File: src/rtl/edp_mdstep_ctl.sv
// edp_mdstep_ctl: multiply/divide step sequencer that drives EDP AD select and register strobes.
// Define EDP_MDSTEP_DIV_EN to build the non-restoring divide path; without it a DIV request is rejected on err.
module edp_mdstep_ctl #(
   parameter int STEPS = 36
) (
   input  logic       clk,
   input  logic       rst_n,
   input  logic       start,
   input  logic       op,
   input  logic       abort,
   input  logic       mq35,
   input  logic       ad_neg,
   output logic       busy,
   output logic       done,
   output logic       err,
   output logic [1:0] ad_fn,
   output logic       br_load,
   output logic       ar_clr,
   output logic       ar_load,
   output logic       arx_load,
   output logic       mq_shift,
   output logic [5:0] step
);

   generate
      if (STEPS < 2 || STEPS > 63) begin : g_bad_steps
         $error("edp_mdstep_ctl: STEPS=%0d is outside 2..63", STEPS);
      end
   endgenerate

   localparam logic [5:0] LAST_STEP = 6'(STEPS - 1);

`ifdef EDP_MDSTEP_DIV_EN
   typedef enum logic [2:0] {S_IDLE, S_LOAD, S_STEP, S_FIXUP, S_DONE} state_t;
`else
   typedef enum logic [2:0] {S_IDLE, S_LOAD, S_STEP, S_DONE} state_t;
`endif

   state_t     state;
   state_t     state_nxt;
   logic [5:0] step_q;
   logic [1:0] step_fn;
   logic       accept;

`ifdef EDP_MDSTEP_DIV_EN
   logic op_q;
   logic neg_q;

   assign accept = start;
   assign err    = 1'b0;

   always_ff @(posedge clk or negedge rst_n) begin
      if (!rst_n) begin
         op_q  <= 1'b0;
         neg_q <= 1'b0;
      end else begin
         if (state == S_IDLE && start) op_q <= op;
         if (state == S_STEP) neg_q <= ad_neg;
      end
   end

   // Non-restoring divide: subtract unless the previous partial remainder went negative.
   always_comb begin
      if (!op_q)
         step_fn = {1'b0, mq35};
      else if (step_q == 6'd0 || !neg_q)
         step_fn = 2'd2;
      else
         step_fn = 2'd1;
   end
`else
   logic err_q;
   logic unused_ad_neg;

   // AD sign only matters to the divide path, which is not built here.
   assign unused_ad_neg = ad_neg;
   assign accept        = start & ~op;
   assign step_fn       = {1'b0, mq35};
   assign err           = err_q;

   always_ff @(posedge clk or negedge rst_n) begin
      if (!rst_n) err_q <= 1'b0;
      else        err_q <= (state == S_IDLE) && start && op;
   end
`endif

   always_ff @(posedge clk or negedge rst_n) begin
      if (!rst_n) state <= S_IDLE;
      else        state <= state_nxt;
   end

   // Cleared while idle so LOAD and the first STEP both present index 0.
   always_ff @(posedge clk or negedge rst_n) begin
      if (!rst_n)                step_q <= 6'd0;
      else if (state == S_STEP)  step_q <= step_q + 6'd1;
      else if (state == S_IDLE)  step_q <= 6'd0;
   end

   always_comb begin
      state_nxt = state;
      ad_fn     = 2'd0;
      br_load   = 1'b0;
      ar_clr    = 1'b0;
      ar_load   = 1'b0;
      arx_load  = 1'b0;
      mq_shift  = 1'b0;
      case (state)
         S_IDLE: begin
            if (accept) state_nxt = S_LOAD;
         end
         S_LOAD: begin
            br_load   = 1'b1;
            ar_clr    = 1'b1;
            state_nxt = S_STEP;
         end
         S_STEP: begin
            ar_load  = 1'b1;
            arx_load = 1'b1;
            mq_shift = 1'b1;
            ad_fn    = step_fn;
            if (step_q == LAST_STEP) begin
`ifdef EDP_MDSTEP_DIV_EN
               state_nxt = (op_q && ad_neg) ? S_FIXUP : S_DONE;
`else
               state_nxt = S_DONE;
`endif
            end
         end
`ifdef EDP_MDSTEP_DIV_EN
         S_FIXUP: begin
            ad_fn     = 2'd1;
            ar_load   = 1'b1;
            state_nxt = S_DONE;
         end
`endif
         S_DONE: begin
            state_nxt = S_IDLE;
         end
         default: begin
            state_nxt = S_IDLE;
         end
      endcase
      // Abort releases the EDP within the same cycle; IDLE and DONE are not abortable.
      if (abort && state != S_IDLE && state != S_DONE) begin
         ad_fn     = 2'd0;
         br_load   = 1'b0;
         ar_clr    = 1'b0;
         ar_load   = 1'b0;
         arx_load  = 1'b0;
         mq_shift  = 1'b0;
         state_nxt = S_IDLE;
      end
   end

   assign busy = (state != S_IDLE);
   assign done = (state == S_DONE);
   assign step = step_q;

endmodule

File: config.mk
export PLATFORM = ihp-sg13g2
export DESIGN_NAME = edp_mdstep_ctl
export DESIGN_NICKNAME = d
export VERILOG_FILES = /design/src/rtl/edp_mdstep_ctl.sv
export SDC_FILE = /design/constraint.sdc
export NUM_CORES = 1
export LEC_CHECK = 0
export ABC_AREA = 1
export BUFFER_PORTS_ARGS = -buffer_cell sg13g2_buf_2
export CAP_MARGIN = 30
export CORE_AREA = 20 20 83 86
export DETAILED_ROUTE_END_ITERATION = 12
export DIE_AREA = 0 0 103 106
export GPL_ROUTABILITY_DRIVEN = 0
export PLACE_DENSITY_LB_ADDON = 0.05
export SYNTH_ARGS = -nofsm -noshare
export SYNTH_HDL_FRONTEND = slang
export SYNTH_SLANG_ARGS = --single-unit
File: constraint.sdc
create_clock -name clk -period 1.3 [get_ports clk]
set_input_delay 0.13 -clock clk [delete_from_list [all_inputs] [get_ports clk]]
set_output_delay 0.13 -clock clk [all_outputs]
set_load 0.005 [all_outputs]
==> results of run 1 <==
==> cell families (layout without fill, tap and decap cells) <==
kind of cell           after synthesis  in the layout  share of synthesized area (%)
AND/OR/NAND/NOR                     29             29                          31.95
buffers and inverters               10             31                          7.440
flip-flops                           9              9                          53.17
AO/OA/AOI/OAI                        6              6                          6.565
other                                1              1                         0.8753
==> placed cells by master, fill, tap and decap left out, drive strengths merged <==
| cell type | count |
|---|---|
| a21oi | 4 |
| and2 | 2 |
| and3 | 1 |
| buf | 24 |
| dfrbpq | 9 |
| inv | 7 |
| nand2 | 6 |
| nand2b | 1 |
| nand3 | 1 |
| nand3b | 1 |
| nand4 | 1 |
| nor2 | 9 |
| nor2b | 2 |
| nor3 | 4 |
| o21ai | 2 |
| or2 | 1 |
| tielo | 1 |
==> through the flow <==
stage / hold WS [ns] / area [µm²] / power (µW)
finish: 0.1253 / 1022 / 831.5
global route: 0.09745 / 1022 / 902.0
CTS: 0.1152 / 1022 / 849.4
detailed placement: 0.2982 / 988.8 / 738.5
global placement: 0.2983 / 988.8 / 738.4
floorplan: 0.2255 / 829.2 / 625.9
==> power breakdown <==
group,internal [µW],total (µW),switching (µW)
logic,101,218,117
registers,458,502,43.5
clock network,48.2,111,63.1
==> worst paths after layout <==
path	start	end	slack, ns	cells past startpoint
setup / recovery	state[0]$_DFFE_PN0P_	ad_fn[0]	0.23	5
hold / removal	op	err$_DFF_PN0_	0.13	2
setup reg to reg	step[1]$_DFFE_PN0P_	step[5]$_DFFE_PN0P_	0.45	5
hold reg to reg	step[2]$_DFFE_PN0P_	step[2]$_DFFE_PN0P_	0.33	2
max in group asynchronous	rst_n	step[4]$_DFFE_PN0P_	0.89	2
min in group asynchronous	rst_n	err$_DFF_PN0_	0.16	1
==> registers in the layout (all words and copies together), names as in the netlist <==
name and cells:
step 6, state 2, err 1
==> layer usage <==
metal   track usage (%)  routed length [µm]
Metal2            5.931                 957
Metal3            4.641                 854
Metal4                0                   2
Metal5                0                   0
==> layout make-up <==
type                       count  area share, %
clock buffer                   3          2.664
clock inverter                 1         0.5329
inverter                       6          3.197
multi-input combinational     35          31.26
sequential                     9          43.16
tie                            1         0.7105
timing repair buffer          21          18.47
==> results_dict.tcl, run 1 <==
set metrics [dict create \
    grt_max_degree 8 \
    postCtsSetupRepairBufs 0 \
    finalSetupTns_ns 0 \
    avgSynthCellArea_um2 15.08 \
    io_pins 23 \
    critPathTopFamily "simple AND/OR/NAND/NOR gates" \
    die_area_um2 10920 \
    post_cts_resized 0 \
    vias 379 \
    min_period_ns 1.069 \
    synthFlopType "dfrbpq_1" \
    place_ws_ns 0.4150 \
    power_density_nw_per_um2 814.0 \
    stdcell_count 76 \
    worst_slew_pin_slew_ns 0.2066 \
    routed_wl_um 1815 \
    grt_pass1_vias 411 \
    worstPathRequired_ns 1.17 \
    timing.final.max_slew_violations 0 \
    yosys-top-cells-area "dfrbpq_1 (53%), nor2_1 (7.9%), a21oi_1 (4.4%)" \
    fin_util_pct 27.07 \
    ys_ff_latch 9 \
    htree_levels 1 \
    syn_area_um2 829.2 \
    grt_pass1_wl_um 2786 \
    ant_nets 0 \
    via_per_inst 4.987 \
    syn2layout_area_growth_pct 23.20 \
    path_clk_slew_ns 0.06 \
    grt_overflow_total 0 \
    synth.top_cell.area_share_pct 53.17 \
    critical_path_class "reg2out" \
    path_cells "inv_1 -> nand2_1 -> nor2_1 -> and2_1 -> buf_2" \
    skew_ns 0.005790 \
    drt_iter0_drc 17 \
    regArea_um2 440.9 \
    antenna_cells 0 \
    status "finished clean" \
    slowest_stage "dfrbpq_1" \
    rows 16 \
    fp.dieH_um 106 \
    syn-num-nets 62 \
    cts_tree "built" \
    hold_path.class "in2reg" \
    max-clock-path-buffers 2 \
    cts_hold_buffers 0 \
    die_w_um 103 \
    cts-root-buf "buf_2" \
    core_area_um2 3774 \
    grt_usage_pct 2.601 \
    clock_latency_ns 0.16 \
    dp.cells 72 \
    max_stage_delay_ns 0.25 \
    maxSlewHeadroom_pct 91.76 \
    routedWlPerCell_um 23.88 \
    clock_sinks 9 \
    postSynthCellCount 55 \
    route.detailed.drc 0 \
    final_nets 84 \
    worst-path-buf-inv 2 \
    synth_cell_type_count 20 \
    n_tap_cell 0 \
    rsz0062_at_grt "false" \
    post-route-period-util_pct 82.25 \
    fmax_ghz 0.9352 \
    critPathMaxFanout 7 \
    io_buffer_count 20 \
    cap_viol_max_count 0 \
    nFillCells 273 \
    ys_seq_area_share_pct 53.17 \
    layout-drive-gt1-share_pct 35.53 \
    multi_input_area_um2 319.3 \
    setup_violations 0 \
    worst_ep_arrival_time_ns 0.94 \
    drtPass1Iterations 4 \
    layout_setup_ws_ns 0.2307 \
    antenna_found_initial 0 \
    start_util_pct 21.97 \
    vdd_drop_max_mv 3.349 \
    yosys.area.top_type "dfrbpq_1" \
    leakagePower_uw 0.1742 \
    drv_fanout 0 \
    finalHoldViolCount 0 \
    cp-start-kind "register" \
    endpoint_kind "output port" \
    synth_warnings 1 \
    netlist_top_cells_count "dfrbpq_1 (9), nor2_1 (9), inv_1 (6)" \
    hpwlAfterDp_um 1490 \
    cts_made_buffers 3 \
]
(Power assumes the default switching activity.)
==> run 2, diff against run 1 <==
==> constraint.sdc (replaced) <==
create_clock -name clk -period 1 [get_ports clk]
set_input_delay 0.1 -clock clk [delete_from_list [all_inputs] [get_ports clk]]
set_output_delay 0.1 -clock clk [all_outputs]
set_load 0.005 [all_outputs]
==> run 2 against run 1 <==
Non-clock buffer count rose by 2. Die area did not move. Flip-flop and latch count did not move. Register-to-register slack got worse by 0.29 ns. Clock skew fell by 0.00052 ns. Clock-buffer cell count did not move.
==> results_dict.tcl, run 2 (synthesis results as in run 1) <==
set metrics [dict create \
    largest_reg_flops 6 \
    antenna_found_initial 0 \
    antenna_cells 0 \
    cap_viol_max_count 0 \
    routed_wl_um 1804 \
    cp-start-kind "register" \
    max-clock-path-buffers 2 \
    critPathMaxFanout 7 \
    ant_nets 0 \
    combPwrFrac_pct 27.0 \
    min_period_ns 0.8785 \
    worst_ep_arrival_time_ns 0.78 \
    fp.dieH_um 106 \
    fin_util_pct 27.74 \
    leakagePower_uw 0.1711 \
    clock_latency_ns 0.16 \
    min_from "op" \
    grt_pass1_wl_um 2757 \
    grt_usage_pct 2.562 \
    grt_max_degree 8 \
    cts-root-buf "buf_2" \
    critical_path_class "reg2out" \
    p_sw_uw 292.3 \
    maxSlewHeadroom_pct 92.73 \
    status "finished clean" \
    mostFrequentLayoutCell "buf_2" \
    reg2reg_to "step[5]$_DFFE_PN0P_" \
    rsz0062_at_grt "false" \
    start_util_pct 21.97 \
    pwr-share-clk_pct 13.0 \
    io_pins 23 \
    holdPathEnd "err$_DFF_PN0_" \
    grt_pass1_vias 397 \
    path_clk_slew_ns 0.06 \
    clock_sinks 9 \
    reg2reg_from "step[1]$_DFFE_PN0P_" \
    fmax_ghz 1.138 \
    finalSetupTns_ns 0 \
    p_int_uw 804.7 \
    layout-drive-gt1-share_pct 39.74 \
    rows 16 \
    reg2reg_depth 5 \
    timing.final.max_slew_violations 0 \
    hpwlAfterDp_um 1484 \
    grt_overflow_total 0 \
    worst_slew_pin_slew_ns 0.1824 \
    n_tap_cell 0 \
    die_w_um 103 \
    drt_iter0_drc 27 \
    seq_power_share_pct 60.0 \
    vias 365 \
    finalHoldViolCount 0 \
    skew_ns 0.005274 \
    core_area_um2 3774 \
    route.detailed.drc 0 \
    endpoint_kind "output port" \
    worstPathRequired_ns 0.90 \
    drv_fanout 0 \
    io_buffer_count 20 \
    power_uw 1097 \
    via_per_inst 4.679 \
    syn2layout_area_growth_pct 26.26 \
    cts_made_buffers 3 \
    hold_path.class "in2reg" \
    setup_violations 0 \
    final_cell_mix "buf_2 (24), dfrbpq_1 (8), inv_1 (7), nor2_1 (7), nand2_1 (5)" \
    power_density_nw_per_um2 1048 \
    final_nets 86 \
    htree_levels 1 \
    holdPathStages 2 \
    die_area_um2 10920 \
    routedWlPerCell_um 23.13 \
    r2r_slack_ns 0.16 \
    cts_tree "built" \
    vdd_drop_max_mv 4.526 \
    drtPass1Iterations 2 \
    cp-startpoint "state[0]$_DFFE_PN0P_" \
    netSwitchingFraction_pct 26.64 \
    post-route-period-util_pct 87.85 \
]
run 2: layout make-up:
| type | count | area [µm²] |
|---|---|---|
| Fill cell | 276 | 2727 |
| Sequential cell | 9 | 442.7 |
| Inverter | 6 | 32.66 |
| Tie cell | 1 | 7.258 |
| Timing Repair Buffer | 23 | 205.0 |
| Clock inverter | 1 | 5.443 |
| Clock buffer | 3 | 27.22 |
| Multi-Input combinational cell | 35 | 326.6 |
run 2: worst max-delay path, stage by stage, from the launching register on:
cell and delay (ns):
dfrbpq_2 0.23, inv_1 0.05, nand2_1 0.08, nor2_2 0.08
buf_2 0.10, buf_2 0.08
run 2: how the worst max path moves through the flow:
| stage | endpoint | slack (ns) | cells after the start |
|---|---|---|---|
| 2_1_floorplan | step[5]$_DFFE_PN0P_ | 0.24 | 5 |
| 3_3_place_gp | step[5]$_DFFE_PN0P_ | 0.15 | 5 |
| 3_5_place_dp | ad_fn[0] | 0.16 | 5 |
| 4_1_cts | ad_fn[0] | 0.02 | 5 |
| 5_1_grt | mq_shift | 0.009 | 4 |
| 6_report | mq_shift | 0.12 | 5 |
run 2: power by group through the flow:
stage	clock, µW	sequential (µW)	combinational, µW
6_report	143	658	297
2_1_floorplan	0	650	163
5_1_grt	169	668	349
3_5_place_dp	0	662	296
3_3_place_gp	0	663	297
4_1_cts	153	653	299
run 2: metrics by stage:
stage,instance area [µm²],setup WS (ns),hold slack [ns],cells
finish,1047,0.1215,0.09813,78
global route,1047,0.009170,0.07584,78
CTS,1025,0.02296,0.08675,76
detailed placement,988.8,0.1553,0.2704,72
global placement,988.8,0.1525,0.2685,72
floorplan,829.2,0.2401,0.1955,55
run 2: what timing repair did:
item                                    4_1_cts  5_1_grt
gates cloned                                  0        0
pin swaps                                     0        1
hold buffers                                  0        0
setup buffers                                 0        2
resized for setup                             1        2
endpoints found under the setup margin        1        2
run 2: per-layer routing:
metal / routed length, µm / share of wire [%] / up-vias / track usage, %
Metal5: 0 / 0 / - / 0
Metal4: 3 / 0.17 / 0 / 0
Metal1: - / - / 222 / -
Metal2: 965 / 53 / 141 / 6.161
Metal3: 836 / 46 / 2 / 4.345
==> run 3, diff against run 2 <==
--- a/config.mk
+++ b/config.mk
@@ -5,7 +5,6 @@
 export SDC_FILE = /design/constraint.sdc
 export NUM_CORES = 1
 export LEC_CHECK = 0
-export ABC_AREA = 1
 export BUFFER_PORTS_ARGS = -buffer_cell sg13g2_buf_2
 export CAP_MARGIN = 30
 export CORE_AREA = 20 20 83 86
==> run 3 against run 2 <==
Clock power is essentially flat. Critical path type unchanged. Routed wire length grew 6.4%. Combinational power decreased by 77%. Power decreased by 34%. Synthesized cell count up 5.5%. Setup slack got worse by 0.0014 ns.
==> results_dict.tcl, run 3 <==
set metrics [dict create \
    status "finished clean" \
    rows 16 \
    timing.critical_path.to "ad_fn[0]" \
    ys_ff_latch 9 \
    reg2reg_to "step[5]$_DFFE_PN0P_" \
    syn_area_um2 898.1 \
    die_w_um 103 \
    vdd_drop_max_mv 3.100 \
    cts_made_buffers 3 \
    finalHoldViolCount 0 \
    antenna_cells 0 \
    final_nets 90 \
    route.detailed.drc 0 \
    start_util_pct 23.80 \
    hold_path.class "in2reg" \
    core_area_um2 3774 \
    avgSynthCellArea_um2 15.48 \
    mostFrequentLayoutCell "buf_2" \
    grt_usage_pct 2.591 \
    syn2layout_area_growth_pct 22.22 \
    hpwlAfterDp_um 1575 \
    critical_path_class "reg2out" \
    fin_util_pct 29.09 \
    io_buffer_count 20 \
    clock_sinks 9 \
    routedWlPerCell_um 23.40 \
    slowest_stage "dfrbpq_1" \
    post-route-period-util_pct 87.99 \
    leakagePower_uw 0.1689 \
    grt_pass1_vias 429 \
    stdcell_count 82 \
    worst_slew_pin_slew_ns 0.2132 \
    drt_iter0_drc 9 \
    layout-drive-gt1-share_pct 31.71 \
    clock_latency_ns 0.16 \
    worst_ep_arrival_time_ns 0.78 \
    antenna_found_initial 0 \
    r2r_slack_ns 0.12 \
    reg2reg_from "step[0]$_DFFE_PN0P_" \
    finalSetupTns_ns 0 \
    grt_pass1_wl_um 2901 \
    synth.top_cell.area_share_pct 49.09 \
    dp.cells 75 \
    fmax_ghz 1.136 \
    synthFlopType "dfrbpq_1" \
    vias 413 \
    final_cell_mix "buf_2 (23), dfrbpq_1 (8), inv_1 (6)" \
    netlist_top_cells_count "dfrbpq_1 (9), inv_1 (5), nand2_1 (5)" \
    max-clock-path-buffers 2 \
    n_tap_cell 0 \
    drtPass1Iterations 2 \
    cap_viol_max_count 0 \
    cts-root-buf "buf_2" \
    grt_max_degree 9 \
    routed_wl_um 1919 \
    skew_ns 0.008326 \
    postSynthCellCount 58 \
    timing.final.max_slew_violations 0 \
    min_period_ns 0.8799 \
    max_stage_delay_ns 0.21 \
    via_per_inst 5.037 \
    io_pins 23 \
    hold_ws_ns 0.1000 \
    nFillCells 269 \
    synth_cell_type_count 21 \
    maxSlewHeadroom_pct 91.50 \
    critPathMaxFanout 5 \
    power_density_nw_per_um2 660.4 \
    cp-startpoint "state[0]$_DFFE_PN0P_" \
    fp.dieH_um 106 \
    yosys.area.top_type "dfrbpq_1" \
    die_area_um2 10920 \
    reg2reg_depth 3 \
    cp-start-kind "register" \
    setup_violations 0 \
    worstPathRequired_ns 0.90 \
    endpoint_kind "output port" \
    synth_warnings 1 \
    htree_levels 1 \
    rsz0062_at_grt "false" \
    ys_seq_area_share_pct 49.09 \
    syn-num-nets 65 \
    path_clk_slew_ns 0.06 \
    drv_fanout 0 \
    yosysMostFrequentCell "dfrbpq_1" \
    largest_reg_flops 6 \
    grt_overflow_total 0 \
    ant_nets 0 \
    path_cells "nand2b_2 -> nor2_2 -> and2_1 -> buf_2" \
    yosys-top-cells-area "dfrbpq_1 (49%), a21o_1 (5.7%), nand2_1 (4.0%)" \
    cts_tree "built" \
]
[run 3: cell count changes after synthesis, sizes merged, moves of 2 or more]
cell,change
a21o,+4
nand2b,+2
nand3,+2
nor2,-6
o21ai,+2
or4,+2
[run 3: area by class of cell]
class | instances | area, µm² | area share [%]
clock inverter | 1 | 5.443 | 0.4959
tie | 1 | 7.258 | 0.6612
sequential | 9 | 442.7 | 40.33
clock buffer | 3 | 27.22 | 2.479
multi-input combinational | 38 | 370.1 | 33.72
inverter | 5 | 27.22 | 2.479
timing repair buffer | 25 | 217.7 | 19.83
[run 3: repair_timing]
item	CTS	global route
gates resized for setup	1	0
setup buffers	0	3
pin swaps	0	0
endpoints found under the setup margin	1	1
hold buffers	0	0
endpoints found under the hold margin	0	0
[run 3: metal layers]
layer / up-vias / GRT usage, % / wire length, µm
Metal5: - / 0 / 0
Metal2: 170 / 5.517 / 981
Metal1: 243 / - / -
Metal3: 0 / 4.905 / 937
Metal4: 0 / 0 / 0
[run 3: cell families after synthesis]
kind of cell	synth area share (%)
buffers and inverters	8.889
DFF	49.09
and+or+nand+nor	28.48
other	0.8081
AOI/OAI and AO/OA	12.73
[run 3: worst min-delay path by stage]
stage	startpoint	end	slack (ns)	cells after the start
2_1_floorplan	start	err$_DFF_PN0_	0.19	2
3_3_place_gp	start	err$_DFF_PN0_	0.26	3
3_5_place_dp	start	err$_DFF_PN0_	0.27	3
4_1_cts	start	err$_DFF_PN0_	0.09	3
5_1_grt	start	err$_DFF_PN0_	0.09	3
6_report	start	err$_DFF_PN0_	0.10	3
[run 3: where the power goes]
part / switching (µW) / internal [µW]
registers: 11.4 / 501
clock network: 81.1 / 62.7
logic: 34.3 / 34.0
total: 127 / 598
[run 3: worst max-delay path: cells and delay by family, from the launching register on]
family | cells | cell delay [ns]
AND/OR/NAND/NOR | 3 | 0.35
flip-flops | 1 | 0.21
buffers and inverters | 1 | 0.07
[run 3: per-stage QoR]
step / area, µm² / worst slack, ns / total power [µW]
after floorplan: 898.1 / 0.2336 / 555.4
after global placement: 1041 / 0.1648 / 587.1
after detailed placement: 1041 / 0.1432 / 587.0
after CTS: 1076 / 0.04413 / 730.8
after global routing: 1098 / 0.03798 / 759.8
final: 1098 / 0.1201 / 724.9
